`config.mk`:
```
export PLATFORM = ihp-sg13g2
export DESIGN_NAME = fft_bfly_scheduler
export DESIGN_NICKNAME = d
export VERILOG_FILES = /design/src/rtl/fft_pkg.sv /design/src/rtl/fft_wr_delay_line.sv /design/src/rtl/fft_bfly_scheduler.sv
export SDC_FILE = /design/constraint.sdc
export NUM_CORES = 1
export LEC_CHECK = 0
export BUFFER_PORTS_ARGS = -buffer_cell sg13g2_buf_2
export CAP_MARGIN = 20
export CORE_MARGIN = 25
export CORE_UTILIZATION = 45
export DETAILED_ROUTE_END_ITERATION = 7
export GPL_TIMING_DRIVEN = 1
export HOLD_SLACK_MARGIN = 0.15
export PLACE_DENSITY = 0.67
export SLEW_MARGIN = 40
export SYNTH_ARGS = -nofsm -noshare
export SYNTH_HDL_FRONTEND = slang
export SYNTH_SLANG_ARGS = --single-unit
```
`constraint.sdc`:
```
create_clock -name clk -period 1.6 [get_ports clk]
set_clock_uncertainty 0.1 [all_clocks]
set_input_delay 0.32 -clock clk [delete_from_list [all_inputs] [get_ports clk]]
set_output_delay 0.32 -clock clk [all_outputs]
set_load 0.02 [all_outputs]
```
`src/rtl/fft_pkg.sv`:
```
// Shared types, default sizing and butterfly address generation for the in-place DIT FFT.
// The scheduler, butterfly wrapper and twiddle ROM all use the same addressing function.
package fft_pkg;

    typedef enum logic [1:0] {
        IDLE  = 2'd0,
        ISSUE = 2'd1,
        DRAIN = 2'd2,
        DONE  = 2'd3
    } state_t;

    localparam int ADDR_W_MAX = 12;

    localparam int LOG2_N   = 4;
    localparam int N        = 1 << LOG2_N;
    localparam int HALF_N   = N / 2;
    localparam int RD_LAT   = 1;
    localparam int BFLY_LAT = 2;
    localparam int D        = RD_LAT + BFLY_LAT;

    typedef struct packed {
        logic [ADDR_W_MAX-1:0] addr0;
        logic [ADDR_W_MAX-1:0] addr1;
        logic [ADDR_W_MAX-1:0] tw;
    } bfly_addr_t;

    // Butterfly k of stage s: legs span apart inside groups of 2*span, twiddle W_N^(pos << (log2_n-1-s)).
    function automatic bfly_addr_t bfly_addr(input int log2_n, input int s,
                                             input logic [ADDR_W_MAX-1:0] k);
        logic [ADDR_W_MAX-1:0] span;
        logic [ADDR_W_MAX-1:0] pos;
        logic [ADDR_W_MAX-1:0] grp;
        bfly_addr_t r;
        span    = ADDR_W_MAX'(1) << s;
        pos     = k & (span - ADDR_W_MAX'(1));
        grp     = k >> s;
        r.addr0 = (grp << (s + 1)) + pos;
        r.addr1 = r.addr0 + span;
        r.tw    = pos << (log2_n - 1 - s);
        return r;
    endfunction

endpackage

```
`src/rtl/fft_wr_delay_line.sv`:
```
// Fixed-depth shift register that turns each read issue into its write-back DEPTH cycles later.
// flush cancels everything in flight, including the entry arriving on the same edge.
module fft_wr_delay_line #(
    parameter int DEPTH = 3,
    parameter int AW    = 4
) (
    input  logic          clk,
    input  logic          rst_n,
    input  logic          flush,
    input  logic          in_valid,
    input  logic [AW-1:0] in_addr0,
    input  logic [AW-1:0] in_addr1,
    output logic          out_valid,
    output logic [AW-1:0] out_addr0,
    output logic [AW-1:0] out_addr1
);

    logic [DEPTH-1:0] v;
    logic [AW-1:0]    a0 [DEPTH];
    logic [AW-1:0]    a1 [DEPTH];

    always_ff @(posedge clk or negedge rst_n) begin
        if (!rst_n) begin
            v <= '0;
            for (int i = 0; i < DEPTH; i++) begin
                a0[i] <= '0;
                a1[i] <= '0;
            end
        end else if (flush) begin
            v <= '0;
            for (int i = 0; i < DEPTH; i++) begin
                a0[i] <= '0;
                a1[i] <= '0;
            end
        end else begin
            v[0]  <= in_valid;
            a0[0] <= in_addr0;
            a1[0] <= in_addr1;
            for (int i = 1; i < DEPTH; i++) begin
                v[i]  <= v[i-1];
                a0[i] <= a0[i-1];
                a1[i] <= a1[i-1];
            end
        end
    end

    assign out_valid = v[DEPTH-1];
    assign out_addr0 = a0[DEPTH-1];
    assign out_addr1 = a1[DEPTH-1];

endmodule

```
`src/rtl/fft_bfly_scheduler.sv`:
```
// Drives one shared radix-2 butterfly through all stages of an in-place DIT FFT,
// draining the datapath between stages so no stage reads ahead of the previous one's writes.
module fft_bfly_scheduler
    import fft_pkg::*;
#(
    parameter int LOG2_N   = 4,
    parameter int RD_LAT   = 1,
    parameter int BFLY_LAT = 2
) (
    input  logic                      clk,
    input  logic                      rst_n,
    input  logic                      start,
    input  logic                      abort,
    output logic                      busy,
    output logic                      done,
    output logic [$clog2(LOG2_N)-1:0] stage,
    output logic                      rd_en,
    output logic [LOG2_N-1:0]         rd_addr0,
    output logic [LOG2_N-1:0]         rd_addr1,
    output logic [LOG2_N-2:0]         tw_idx,
    output logic                      wr_en,
    output logic [LOG2_N-1:0]         wr_addr0,
    output logic [LOG2_N-1:0]         wr_addr1
);

    localparam int SW   = $clog2(LOG2_N);
    localparam int HALF = 1 << (LOG2_N - 1);
    localparam int DLY  = RD_LAT + BFLY_LAT;
    localparam int CW   = $clog2(DLY + 1);

    localparam logic [LOG2_N-1:0] K_LAST = LOG2_N'(HALF - 1);
    localparam logic [SW-1:0]     S_LAST = SW'(LOG2_N - 1);

    state_t            state;
    logic [LOG2_N-1:0] k;
    logic [CW-1:0]     cnt;

    logic [SW-1:0]     s_nx;
    logic [LOG2_N-1:0] k_nx;
    bfly_addr_t        a_nx;
    logic              unused_addr_bits;

    // Address of the butterfly that will be on the read port in the cycle after this edge.
    always_comb begin
        s_nx = stage;
        k_nx = k + LOG2_N'(1);
        case (state)
            IDLE: begin
                s_nx = '0;
                k_nx = '0;
            end
            DRAIN: begin
                s_nx = stage + SW'(1);
                k_nx = '0;
            end
            default: ;
        endcase
        a_nx = bfly_addr(LOG2_N, int'(s_nx), ADDR_W_MAX'(k_nx));
    end

    assign unused_addr_bits = ^a_nx;

    always_ff @(posedge clk or negedge rst_n) begin
        if (!rst_n) begin
            state    <= IDLE;
            k        <= '0;
            stage    <= '0;
            cnt      <= '0;
            busy     <= 1'b0;
            done     <= 1'b0;
            rd_en    <= 1'b0;
            rd_addr0 <= '0;
            rd_addr1 <= '0;
            tw_idx   <= '0;
        end else begin
            done <= 1'b0;
            case (state)
                IDLE: begin
                    if (start && !abort) begin
                        state    <= ISSUE;
                        stage    <= '0;
                        k        <= '0;
                        busy     <= 1'b1;
                        rd_en    <= 1'b1;
                        rd_addr0 <= a_nx.addr0[LOG2_N-1:0];
                        rd_addr1 <= a_nx.addr1[LOG2_N-1:0];
                        tw_idx   <= a_nx.tw[LOG2_N-2:0];
                    end
                end
                ISSUE: begin
                    if (abort) begin
                        state <= IDLE;
                        busy  <= 1'b0;
                        rd_en <= 1'b0;
                    end else if (k == K_LAST) begin
                        state <= DRAIN;
                        cnt   <= CW'(DLY);
                        rd_en <= 1'b0;
                    end else begin
                        k        <= k_nx;
                        rd_en    <= 1'b1;
                        rd_addr0 <= a_nx.addr0[LOG2_N-1:0];
                        rd_addr1 <= a_nx.addr1[LOG2_N-1:0];
                        tw_idx   <= a_nx.tw[LOG2_N-2:0];
                    end
                end
                DRAIN: begin
                    if (abort) begin
                        state <= IDLE;
                        busy  <= 1'b0;
                    end else if (cnt == CW'(1)) begin
                        if (stage == S_LAST) begin
                            state <= DONE;
                            busy  <= 1'b0;
                            done  <= 1'b1;
                        end else begin
                            state    <= ISSUE;
                            stage    <= s_nx;
                            k        <= '0;
                            rd_en    <= 1'b1;
                            rd_addr0 <= a_nx.addr0[LOG2_N-1:0];
                            rd_addr1 <= a_nx.addr1[LOG2_N-1:0];
                            tw_idx   <= a_nx.tw[LOG2_N-2:0];
                        end
                    end else begin
                        cnt <= cnt - CW'(1);
                    end
                end
                DONE: begin
                    state <= IDLE;
                end
                default: state <= IDLE;
            endcase
        end
    end

    fft_wr_delay_line #(
        .DEPTH (DLY),
        .AW    (LOG2_N)
    ) u_wr_delay (
        .clk       (clk),
        .rst_n     (rst_n),
        .flush     (abort),
        .in_valid  (rd_en),
        .in_addr0  (rd_addr0),
        .in_addr1  (rd_addr1),
        .out_valid (wr_en),
        .out_addr0 (wr_addr0),
        .out_addr1 (wr_addr1)
    );

endmodule

```
# Word level (Yosys, flattened, before mapping)
# Index checks and enable logic that the tools add are counted.
# Widths: inputs -> output; s select.
[totals]
elab_cells = 127
latch_bits = 0
memories = 0
mem_bits_rw = 0
out_inout_bits = 25
mem_bits_ro = 0
reg_bits = 51
in_bits = 4
[op_classes]
n_reduce_logical = 13
magnitude_cmp = 0
n_mul = 0
mux = 66
addsub = 8
eq_ne = 18
bitwise_logic = 1
shifts = 4
n_div = 0
[ops]
columns = ["op", "n"]
rows = [
  ["$mux 4", 19],
  ["$pmux 4 s3", 3],
  ["$shl 12x32->3", 1],
  ["$mux 2", 14],
  ["$mux 12", 2],
  ["$mux 3", 7],
  ["$reduce_and 5->1", 4],
  ["$ne 2x2->1 const B", 9],
  ["$mux 1", 14],
  ["$and 4x12->12", 1],
  ["$pmux 2 s2", 3],
  ["$shl 1x2->12 const A", 1],
  ["$shl 12x3->4", 1],
  ["$shr 4x2->12", 1],
  ["$sub 12x1->12 const B", 1],
  ["$ne 3x3->1 const B", 3],
  ["$pmux 3 s3", 1],
  ["$add 4x4->4", 2],
  ["$pmux 2 s4", 1],
  ["$reduce_and 7->1", 1],
  ["$eq 2x2->1 const B", 3],
  ["$pmux 1 s3", 2],
  ["$add 4x1->4 const B", 1],
  ["$eq 2x1->1 const B", 2],
  ["12 further kinds", 13],
]

# Longest topological paths before layout
# Gate-level depths: netlist of run 1.
[logic_depth]
ltp_word = 11
mapped_depth = 7
mapped_depth_nobuf = 5

# Cells and area by module
# Synthesis of run 1 repeated with hierarchy kept, for this count alone.
[unflattened]
cells_unflattened = 229
hier_area_um2 = 4347.0
[modules_own_cells]
columns = ["module", "seq_area_each_um2", "cells_per_inst", "n_inst", "area_each_um2"]
rows = [
  ["fft_bfly_scheduler", 1175.7, 164, 1, 2512.6],
  ["fft_wr_delay_line", 1322.7, 65, 1, 1834.4],
]

# Worst setup path after synthesis of run 1
# No wires, ideal clock.
[synth_path]
path_type = "input to register"
start = "input port start"
end = "register rd_addr0[0]"
setup_ps = 122
arrival_ps = 1000
path_slack_ps = 378
path_stages = 6
n_path_buf = 2
required_ps = 1378
path_cell_list = "nor2_1 or2_1 a221oi_1 buf_4 buf_16 mux2_1"
[synth_via]
elab_chain_cells = 3
[synth_rtl]
columns = ["item", "line_no", "source"]
rows = [
  ["from (decl)", "fft_bfly_scheduler.sv:12", "input logic start,"],
  ["$logic_and 1x1->1", "fft_bfly_scheduler.sv:79", "if (start && !abort) begin"],
  ["$ne 2x2->1 (no line)", "n/a", ""],
  ["$reduce_and 7->1 (no line)", "n/a", ""],
  ["to (signal assigned)", "fft_bfly_scheduler.sv:85", "rd_addr0 <= a_nx.addr0[LOG2_N-1:0];"],
  ["to (signal assigned)", "fft_bfly_scheduler.sv:102", "rd_addr0 <= a_nx.addr0[LOG2_N-1:0];"],
  ["to (signal assigned)", "fft_bfly_scheduler.sv:121", "rd_addr0 <= a_nx.addr0[LOG2_N-1:0];"],
  ["to (decl)", "fft_bfly_scheduler.sv:18", "output logic [LOG2_N-1:0] rd_addr0,"],
]
# No other way between the ends.
# A chain may end at the register's enable or synchronous reset.

# Final worst setup path of run 1
[layout_path]
start = "register state[0]"
end = "register k[2]"
[layout_via]
elab_chain_cells = 6
word_cells_on_any_way = 16
classes_between = "eq/ne: 8; mux: 4; reduce/logical: 4"
[layout_rtl]
columns = ["item", "line_no", "source"]
rows = [
  ["from (decl)", "fft_bfly_scheduler.sv:34", "state_t state;"],
  ["from (signal assigned)", "fft_bfly_scheduler.sv:65", "state <= IDLE;"],
  ["from (signal assigned)", "fft_bfly_scheduler.sv:80", "state <= ISSUE;"],
  ["from (signal assigned)", "fft_bfly_scheduler.sv:92", "state <= IDLE;"],
  ["$eq 2x2->1 or $logic_not 2->1 (tied branches)", "fft_bfly_scheduler.sv:47, fft_bfly_scheduler.sv:77", ""],
  ["$reduce_or 2->1 (no line)", "n/a", ""],
  ["$mux 4", "fft_bfly_scheduler.sv:47", "case (state)"],
  ["$mux 4", "fft_bfly_scheduler.sv:95", "end else if (k == K_LAST) begin"],
  ["$mux 4", "fft_bfly_scheduler.sv:91", "if (abort) begin"],
  ["$pmux 4 s3", "fft_bfly_scheduler.sv:77", "case (state)"],
  ["to (signal assigned)", "fft_bfly_scheduler.sv:100", "k <= k_nx;"],
  ["to (decl)", "fft_bfly_scheduler.sv:35", "logic [LOG2_N-1:0] k;"],
]
# Parallel ways exist; a longest one is shown, timed or not. The select of a mux whose other input is x is not followed.

==> flow_metrics.env, run 1 <==
export IMPL_power_frac_seq_pct=71.5
export IMPL_clock_latency_ns=0.24
export IMPL_diodes=0
export IMPL_cts_resized=0
export IMPL_r2r_slack_ns=0.20
export IMPL_ys_types=25
export IMPL_antenna_found_initial=0
export IMPL_p_switching_uw=442
export IMPL_synth_seq_cells=51
export IMPL_power_mw=2.58
export IMPL_tns_ns=0
export IMPL_critPathKind="reg -> reg"
export IMPL_grt_max_degree=9
export IMPL_dr_wl_metal3_mm=2.72
export IMPL_final_core_util_pct=52.4
export IMPL_ir_drop_v=0.00271
export IMPL_relSlewSlack_pct=89.6
export IMPL_area_growth_pct=9.03
export IMPL_worstRegToRegCells=6
export IMPL_worstSetupStartpointType="register"
export IMPL_wl_metal2_mm=3.63
export IMPL_p_int_mw=2.14
export IMPL_coreArea_sq_um=8620
export IMPL_finalHoldViolations=0
export IMPL_cts_root_buf="buf_4"
export IMPL_grt_pass1_wl_mm=10.8
export IMPL_startpoint="state[0]"
export IMPL_finalMaxSlewViolations=0
export IMPL_drtAntennaViolNets=0
export IMPL_arrival_ns=1.43
export IMPL_post_drt_wl_per_cell_um=24.5
export IMPL_synth_top_area_share_pct=60.3
export IMPL_synthTopCellsByArea="dfrbpq_1 60%, nor2b_1 6.4%, o21ai_1 4.8%"
export IMPL_die_area_sq_um=21300
export IMPL_power_switching_share_pct=17.1
export IMPL_hold_path_class="reg -> reg"
export IMPL_cts_hold_buf=0
export IMPL_post_dp_hpwl_mm=5.02
export IMPL_port_buffer_count=28
export IMPL_num_vias=1594
export IMPL_setup_viol_count_final=0
export IMPL_numClockSinks=51
export IMPL_pwr_share_clk_pct=18.8
export IMPL_max_freq_ghz=0.715
export IMPL_cp_end_kind="register"
export IMPL_routabilityCongestion=0.483
export IMPL_max_cap_violations=0
export IMPL_power_density_nw_per_um2=572
export IMPL_wl_metal4_um=197
export IMPL_drt_pass1_iterations=4
export IMPL_grt_pass1_vias=1647
export IMPL_leakage_nw=280
export IMPL_holdPathStages=1
export IMPL_max_slew_worst_pin_slew_ns=0.260
export IMPL_netlist_instances=223
export IMPL_num_nets_final=269
export IMPL_htree_levels=3
export IMPL_cts_buffer_depth=2
export IMPL_drc=0
export IMPL_worstPathRequired_ns=1.63
export IMPL_worstSetupEndpoint="k[2]"
export IMPL_yosys_warnings=1
export IMPL_rows=24
export IMPL_r2r_start="state[0]"
export IMPL_final_layout_size_suffix_gt1_share_pct=14.6
export IMPL_grt_use_total_pct=4.55
export IMPL_wl_mm=6.55
export IMPL_gr_total_overflow=0
export IMPL_synth_seq_area_share_pct=60.3
export IMPL_fanout_violations=0
export IMPL_vias_per_cell=5.95
export IMPL_avgSynthCellArea_sq_um=18.6
export IMPL_timing_rr_end="k[2]"
export IMPL_cts_buffers=9
export IMPL_p_comb_share_pct=9.7
export IMPL_path_clk_slew_ns=0.06
export IMPL_syn_nets=227
export IMPL_rsz0062_at_grt="false"
export IMPL_nWellTaps=0
export IMPL_die_x_um=146
export IMPL_cts_setup_buffers=0
export IMPL_outcome="complete, no violations"
export IMPL_syn_area_sq_um=4140
export IMPL_die_h_um=146
export IMPL_cts_tree="built"
export IMPL_period_share_pct=87.4
export IMPL_cp_max_fo=8
export IMPL_pin_count=29
export IMPL_fin_crit_ns=1.40
export IMPL_synth_top_cell_by_area="dfrbpq_1"
export IMPL_drtIter0Drc=117
export IMPL_initial_core_util_pct=48.0
## placed cells by master, fill, tap and decap left out, types with 7 or more instances in the layout
cell type,instances
a21o_1,7
o21ai_1,22
buf_1,21
inv_1,14
buf_4,9
mux2_1,9
nor2b_1,29
nand2_1,18
buf_2,30
dfrbpq_1,51
a21oi_1,13
nor2_1,13
## worst min path at each step
| stage | from | to | slack, ns |
|---|---|---|---|
| floorplan | u_wr_delay.a0[8] | u_wr_delay.a0[4] | 0.15 |
| global placement | u_wr_delay.a1[4] | u_wr_delay.out_addr1[0] | 0.15 |
| detailed placement | u_wr_delay.a1[10] | u_wr_delay.a1[6] | 0.15 |
| CTS | u_wr_delay.a1[10] | u_wr_delay.a1[6] | 0.16 |
| global route | abort | done | 0.17 |
| finish | u_wr_delay.a1[10] | u_wr_delay.a1[6] | 0.16 |
## power groups by stage
stage | logic, mW | registers, mW | clock network, mW
after detailed placement | 0.252 | 1.87 | 0
after global placement | 0.251 | 1.87 | 0
final | 0.251 | 1.85 | 0.487
after global routing | 0.280 | 1.85 | 0.553
after floorplan | 0.174 | 1.88 | 0
after CTS | 0.254 | 1.85 | 0.505
## critical path, cell delays in order, from the launching register on
cell      delay [ns]
dfrbpq_1        0.21
nor2b_1         0.18
o21ai_1         0.11
a221oi_1        0.27
buf_1           0.23
a21oi_1         0.10
a21o_1          0.11
## flip-flops by register name (all words and copies together) (netlist names)
signal	cells
busy	1
cnt	2
done	1
k	4
rd_addr0	4
rd_addr1	4
rd_en	1
stage	2
state	2
tw_idx	3
u_wr_delay.a0	8
u_wr_delay.a1	8
u_wr_delay.out_addr0	4
u_wr_delay.out_addr1	4
u_wr_delay.v	3
## final cells by class
class / instances / area, sq um
fill: 470 / 4110
sequential: 51 / 2500
multi-input combinational: 143 / 1380
timing repair buffer: 51 / 425
clock buffer: 9 / 131
inverter: 9 / 49.0
clock inverter: 5 / 27.2
## cell usage after synthesis
library cell,number
inv_1,9
nand4_1,1
nor4_1,3
nor2_1,13
a221oi_1,1
xnor2_1,2
nand2b_1,6
nor2b_1,29
a21o_1,7
dfrbpq_1,51
o21ai_1,22
nor3_1,5
buf_1,16
buf_16,1
xor2_1,1
buf_4,1
nand3_1,6
buf_2,1
or2_1,1
and2_1,2
mux2_1,9
buf_8,1
a22oi_1,4
a21oi_1,13
nand2_1,18
## routing by layer
metal | share of wire, % | vias to the layer above | global-route usage (%)
Metal1 | - | 868 | -
Metal3 | 42 | 41 | 6.50
Metal4 | 3.0 | 0 | 0.0853
Metal2 | 55 | 685 | 12.3
Metal5 | 0 | - | 0
## through the flow
step | hold WS, ns | area, sq um | instances | setup WS [ns]
after floorplan | 0.146 | 4140 | 223 | 0.378
after global placement | 0.148 | 4360 | 254 | 0.154
after detailed placement | 0.149 | 4360 | 254 | 0.124
after CTS | 0.162 | 4510 | 268 | 0.231
after global routing | 0.168 | 4510 | 268 | 0.0587
final | 0.161 | 4510 | 268 | 0.202
## cells by family (layout without fill, tap and decap cells)
| family | after synthesis | after routing | share of synthesized area (%) |
|---|---|---|---|
| AND/OR/NAND/NOR | 84 | 84 | 17.2 |
| flip-flops | 51 | 51 | 60.3 |
| XOR/XNOR | 3 | 3 | 1.05 |
| AO/OA/AOI/OAI | 47 | 47 | 11.2 |
| buffers and inverters | 29 | 74 | 6.22 |
| multiplexers | 9 | 9 | 3.94 |
Power figures use the tool's default switching activity.
==> run 2: changes to the inputs <==
==> constraint.sdc (replaced) <==
create_clock -name clk -period 1.6 [get_ports clk]
set_clock_uncertainty 0.1 [all_clocks]
set_input_delay 0.08 -clock clk [delete_from_list [all_inputs] [get_ports clk]]
set_output_delay 0.08 -clock clk [all_outputs]
set_load 0.02 [all_outputs]
==> run 2 against run 1 <==
Sequential share of layout area shrank 1.0 points. Flip-flop and latch count is the same. First-iteration DRC count grew 0.85%. Count of clock-buffer cells in the layout is the same. Worst setup slack lost 0.060 ns. Global-route usage shrank 0.20 points. Total power is essentially flat. Via count grew 0.56%. Critical path depth is the same. Design area grew 1.9%. Fmax shrank 4.1%. Register-to-register slack lost 0.06 ns. Largest cell class unchanged.
==> flow_metrics.env, run 2 (same netlist as run 1, synthesis figures left out) <==
export IMPL_outcome="complete, no violations"
export IMPL_p_switching_uw=437
export IMPL_dp_worst_setup_slack_ns=0.178
export IMPL_antenna_found_initial=0
export IMPL_cp_slowest_cell="a221oi_1"
export IMPL_max_cap_violations=0
export IMPL_fin_crit_ns=1.46
export IMPL_gr_total_overflow=0
export IMPL_placed_cell_area_sq_um=4390
export IMPL_cts_setup_buffers=0
export IMPL_cp_num_buf_inv=2
export IMPL_nWellTaps=0
export IMPL_grt_pass1_wl_mm=10.4
export IMPL_die_area_sq_um=21300
export IMPL_hold_path_class="reg -> reg"
export IMPL_largest_registers="u_wr_delay.a0 x8, u_wr_delay.a1 x8"
export IMPL_rsz0062_at_grt="false"
export IMPL_wl_metal4_um=119
export IMPL_final_layout_size_suffix_gt1_share_pct=14.1
export IMPL_power_switching_share_pct=16.9
export IMPL_cts_buffer_depth=2
export IMPL_finalHoldViolations=0
export IMPL_final_area_sq_um=4600
export IMPL_final_common_cell="dfrbpq_1"
export IMPL_ir_drop_v=0.00721
export IMPL_r2r_start="state[0]"
export IMPL_die_x_um=146
export IMPL_grt_pass1_vias=1681
export IMPL_vias_per_cell=5.81
export IMPL_worstPathRequired_ns=1.62
export IMPL_p_comb_share_pct=10.0
export IMPL_routabilityCongestion=0.478
export IMPL_cp_max_fo=8
export IMPL_path_clk_slew_ns=0.05
export IMPL_coreArea_sq_um=8620
export IMPL_initial_core_util_pct=48.0
export IMPL_cts_tree="built"
export IMPL_setup_viol_count_final=0
export IMPL_relSlewSlack_pct=85.1
export IMPL_power_density_nw_per_um2=562
export IMPL_finalMaxSlewViolations=0
export IMPL_fill_cells=457
export IMPL_diodes=0
export IMPL_post_drt_wl_per_cell_um=23.4
export IMPL_dr_wl_metal3_mm=2.68
export IMPL_power_frac_seq_pct=71.4
export IMPL_layout_common_cells="51 x dfrbpq_1, 30 x buf_2, 29 x nor2b_1"
export IMPL_cts_root_buf="buf_4"
export IMPL_num_nets_final=277
export IMPL_rows=24
export IMPL_fanout_violations=0
export IMPL_num_vias=1603
export IMPL_tns_ns=0
export IMPL_die_h_um=146
export IMPL_cp_depth=6
export IMPL_max_freq_ghz=0.686
export IMPL_fin_ws_ns=0.142
export IMPL_numClockSinks=51
export IMPL_port_buffer_count=28
export IMPL_pwr_share_clk_pct=18.6
export IMPL_worstSetupEndpoint="k[1]"
export IMPL_drc=0
export IMPL_period_share_pct=91.1
export IMPL_cp_end_kind="register"
export IMPL_cts_buffers=9
export IMPL_leakage_nw=279
export IMPL_grt_max_degree=9
export IMPL_critical_path_max_stage_delay_ns=0.36
export IMPL_clock_latency_ns=0.23
export IMPL_p_int_mw=2.15
export IMPL_path_cells="buf_1 -> nor2b_1 -> a221oi_1 -> buf_2 -> o21ai_1 -> a21o_1"
export IMPL_startpoint="state[0]"
export IMPL_drtIter0Drc=118
export IMPL_path_delay_family="compound AO/OA/AOI/OAI gates"
export IMPL_post_dp_hpwl_mm=4.95
export IMPL_r2r_slack_ns=0.14
export IMPL_arrival_ns=1.48
export IMPL_wl_metal2_mm=3.65
export IMPL_area_growth_pct=11.1
export IMPL_max_slew_worst_pin_slew_ns=0.372
export IMPL_drt_pass1_iterations=4
export IMPL_worstSetupStartpointType="register"
export IMPL_timing_rr_end="k[1]"
export IMPL_wl_mm=6.45
export IMPL_pin_count=29
export IMPL_drtAntennaViolNets=0
export IMPL_finalHoldWorstSlack_ns=0.156
export IMPL_worstRegToRegCells=6
export IMPL_critPathKind="reg -> reg"
export IMPL_htree_levels=3
export IMPL_grt_use_total_pct=4.36
-- run 2: changes by cell type in the layout (fill, tap and decap cells not counted) --
cell,before,now
buf_1,21,26
dlygate4sd3_1,0,3
-- run 2: what timing repair did --
action,in CTS,in global routing
setup endpoints to repair,0,0
gates resized for setup,0,0
hold endpoints to repair,17,0
hold buffers,3,0
-- run 2: worst min-delay path by stage --
stage	startpoint	endpoint	slack, ns	cells past startpoint
3_5_place_dp	u_wr_delay.a0[11]	u_wr_delay.a0[7]	0.15	1
3_3_place_gp	u_wr_delay.a0[7]	u_wr_delay.out_addr0[3]	0.15	1
6_report	u_wr_delay.a1[9]	u_wr_delay.a1[5]	0.16	1
5_1_grt	u_wr_delay.v[0]	u_wr_delay.v[1]	0.17	1
4_1_cts	u_wr_delay.a1[9]	u_wr_delay.a1[5]	0.16	1
2_1_floorplan	rst_n	busy	0.08	0
-- run 2: layout make-up --
cell class	count	area, sq um	area share, %
multi-input cells	143	1380	30.1
clock buffers	9	131	2.84
clock inverters	5	27.2	0.592
inverters	9	49.0	1.07
flip-flops and latches	51	2500	54.3
repair buffers	59	510	11.1
-- run 2: routing by layer --
| layer | share of wire [%] | up-vias | GRT usage (%) |
|---|---|---|---|
| Metal5 | 0 | - | 0 |
| Metal4 | 1.8 | 0 | 0.0640 |
| Metal3 | 42 | 22 | 6.60 |
| Metal2 | 57 | 698 | 11.3 |
| Metal1 | - | 883 | - |
-- run 2: worst reg2reg max path: stages (launching register included) --
cell and delay (ns):
dfrbpq_1 0.18, buf_1 0.15, nor2b_1 0.14, a221oi_1 0.36
buf_2 0.22, o21ai_1 0.07, a21o_1 0.12
-- run 2: power by group through the flow --
stage	clock, mW	combinational, mW	sequential (mW)
final	0.480	0.258	1.84
after global routing	0.547	0.284	1.85
after CTS	0.498	0.260	1.84
after detailed placement	0	0.255	1.87
after global placement	0	0.255	1.87
after floorplan	0	0.174	1.88
-- run 2: metrics by stage --
step | utilization [%] | power [mW] | instances
2_1_floorplan | - | 2.05 | 223
3_3_place_gp | 50.9 | 2.12 | 259
3_5_place_dp | 50.9 | 2.12 | 259
4_1_cts | 53.3 | 2.60 | 276
5_1_grt | 53.3 | 2.68 | 276
6_report | 53.3 | 2.58 | 276
==> run 3: changes to the inputs <==
Settings changed: PLACE_DENSITY 0.67 to 0.66.
==> run 3 against run 2 <==
Fmax increased by 0.60%. Worst hold slack improved by 0.0025 ns. Largest cell class unchanged. Core utilization decreased by 0.15 points. Via count increased by 1.7%. Register-to-register slack about the same. Design area decreased by 0.28%. Sequential share of layout area increased by 0.15 points. Combinational power about the same. Routed wire length increased by 3.8%. Worst setup slack improved by 0.0086 ns. Count of clock-buffer cells in the layout unchanged.
==> flow_metrics.env, run 3 (same netlist as run 1, synthesis figures left out) <==
export IMPL_arrival_ns=1.47
export IMPL_nWellTaps=0
export IMPL_critPathKind="reg -> reg"
export IMPL_startpoint="k[1]"
export IMPL_finalHoldViolations=0
export IMPL_placed_cell_area_sq_um=4360
export IMPL_drtIter0Drc=114
export IMPL_fin_crit_ns=1.45
export IMPL_fill_cells=477
export IMPL_antenna_found_initial=0
export IMPL_grt_use_total_pct=4.60
export IMPL_drc=0
export IMPL_post_drt_wl_per_cell_um=24.5
export IMPL_cts_setup_buffers=0
export IMPL_grt_max_degree=9
export IMPL_path_cells="nand3_1 -> buf_1 -> o21ai_1 -> a21oi_1 -> a21oi_1 -> nor2_1 -> dlygate4sd3_1"
export IMPL_cts_root_buf="buf_4"
export IMPL_max_freq_ghz=0.690
export IMPL_timing_rr_end="state[0]"
export IMPL_worstRegToRegCells=7
export IMPL_r2r_slack_ns=0.15
export IMPL_fanout_violations=0
export IMPL_final_common_cell="dfrbpq_1"
export IMPL_ir_drop_v=0.00576
export IMPL_final_layout_size_suffix_gt1_share_pct=14.3
export IMPL_diodes=0
export IMPL_hold_path_startpoint="u_wr_delay.a0[5]"
export IMPL_initial_core_util_pct=48.0
export IMPL_num_nets_final=274
export IMPL_final_core_util_pct=53.2
export IMPL_multi_input_area_sq_um=1380
export IMPL_worstSetupStartpointType="register"
export IMPL_holdPathStages=1
export IMPL_r2r_start="k[1]"
export IMPL_die_area_sq_um=21300
export IMPL_finalHoldWorstSlack_ns=0.159
export IMPL_coreArea_sq_um=8620
export IMPL_final_area_sq_um=4590
export IMPL_pin_count=29
export IMPL_drtAntennaViolNets=0
export IMPL_critical_path_max_stage_delay_ns=0.37
export IMPL_max_cap_violations=0
export IMPL_crit_top_cell="a21oi_1"
export IMPL_tns_ns=0
export IMPL_port_buffer_count=28
export IMPL_power_density_nw_per_um2=566
export IMPL_num_vias=1631
export IMPL_worstPathRequired_ns=1.62
export IMPL_period_share_pct=90.6
export IMPL_path_clk_slew_ns=0.05
export IMPL_clock_latency_ns=0.24
export IMPL_power_mw=2.60
export IMPL_holdPathEnd="u_wr_delay.out_addr0[1]"
export IMPL_drt_pass1_iterations=4
export IMPL_cts_buffers=9
export IMPL_numClockSinks=51
export IMPL_post_dp_hpwl_mm=5.11
export IMPL_die_x_um=146
export IMPL_grt_pass1_vias=1706
export IMPL_cp_slowest_cell="dlygate4sd3_1"
export IMPL_gr_total_overflow=0
export IMPL_hold_path_class="reg -> reg"
export IMPL_finalMaxSlewViolations=0
export IMPL_grt_pass1_wl_mm=11.0
export IMPL_wl_mm=6.70
export IMPL_outcome="complete, no violations"
export IMPL_rsz0062_at_grt="false"
export IMPL_setup_viol_count_final=0
export IMPL_routabilityCongestion=0.480
export IMPL_rows=24
export IMPL_die_h_um=146
export IMPL_relSlewSlack_pct=87.9
export IMPL_layout_common_cells="51 x dfrbpq_1, 30 x buf_2, 29 x nor2b_1"
export IMPL_leakage_nw=273
export IMPL_vias_per_cell=5.97
export IMPL_area_growth_pct=10.8
export IMPL_seq_area_sq_um=2500
export IMPL_cp_end_kind="register"
export IMPL_cp_max_fo=8
export IMPL_max_slew_worst_pin_slew_ns=0.302
export IMPL_htree_levels=3
export IMPL_largest_registers="u_wr_delay.a0 x8, u_wr_delay.a1 x8"
export IMPL_cts_buffer_depth=2
export IMPL_cts_tree="built"
-- run 3: worst max path at each step --
| stage | endpoint | slack (ns) | cells past startpoint |
|---|---|---|---|
| after global routing | state[0] | 0.01 | 7 |
| after CTS | state[0] | 0.16 | 7 |
| final | state[0] | 0.15 | 7 |
| after global placement | rd_addr1[0] | 0.23 | 5 |
| after detailed placement | rd_addr1[1] | 0.20 | 5 |
| after floorplan | rd_addr0[0] | 0.39 | 7 |
-- run 3: report_power, final --
part	total [mW]	internal (mW)	switching [mW]
combinational	0.259	0.116	0.143
clock	0.493	0.217	0.276
sequential	1.85	1.81	0.0322
-- run 3: what timing repair did --
action,in CTS,in global routing
setup endpoints to repair,0,0
resized for setup,0,0
hold buffers,4,0
hold endpoints to repair,23,0
-- run 3: through the flow --
stage,setup WS [ns],std cells
6_report,0.150,273
3_5_place_dp,0.200,255
4_1_cts,0.163,273
3_3_place_gp,0.231,255
2_1_floorplan,0.390,223
5_1_grt,0.0107,273
-- run 3: layout make-up --
| cell class | count | area share, % |
|---|---|---|
| clock inverters | 5 | 0.593 |
| repair buffers | 56 | 10.8 |
| inverters | 9 | 1.07 |
| clock buffers | 9 | 2.85 |
| flip-flops and latches | 51 | 54.5 |
| multi-input cells | 143 | 30.2 |
-- run 3: worst max-delay path, delay by kind of cell (launching register included) --
family / cells / cell delay, ns
buffers and inverters: 2 / 0.52
AOI/OAI and AO/OA: 3 / 0.28
DFF: 1 / 0.27
and+or+nand+nor: 2 / 0.18
-- run 3: per-layer routing --
layer   share of wire (%)  track usage, %  routed length, um
Metal5                  0               0                  0
Metal4                2.5               0                169
Metal3                 43            6.88               2880
Metal2                 54            12.1               3650
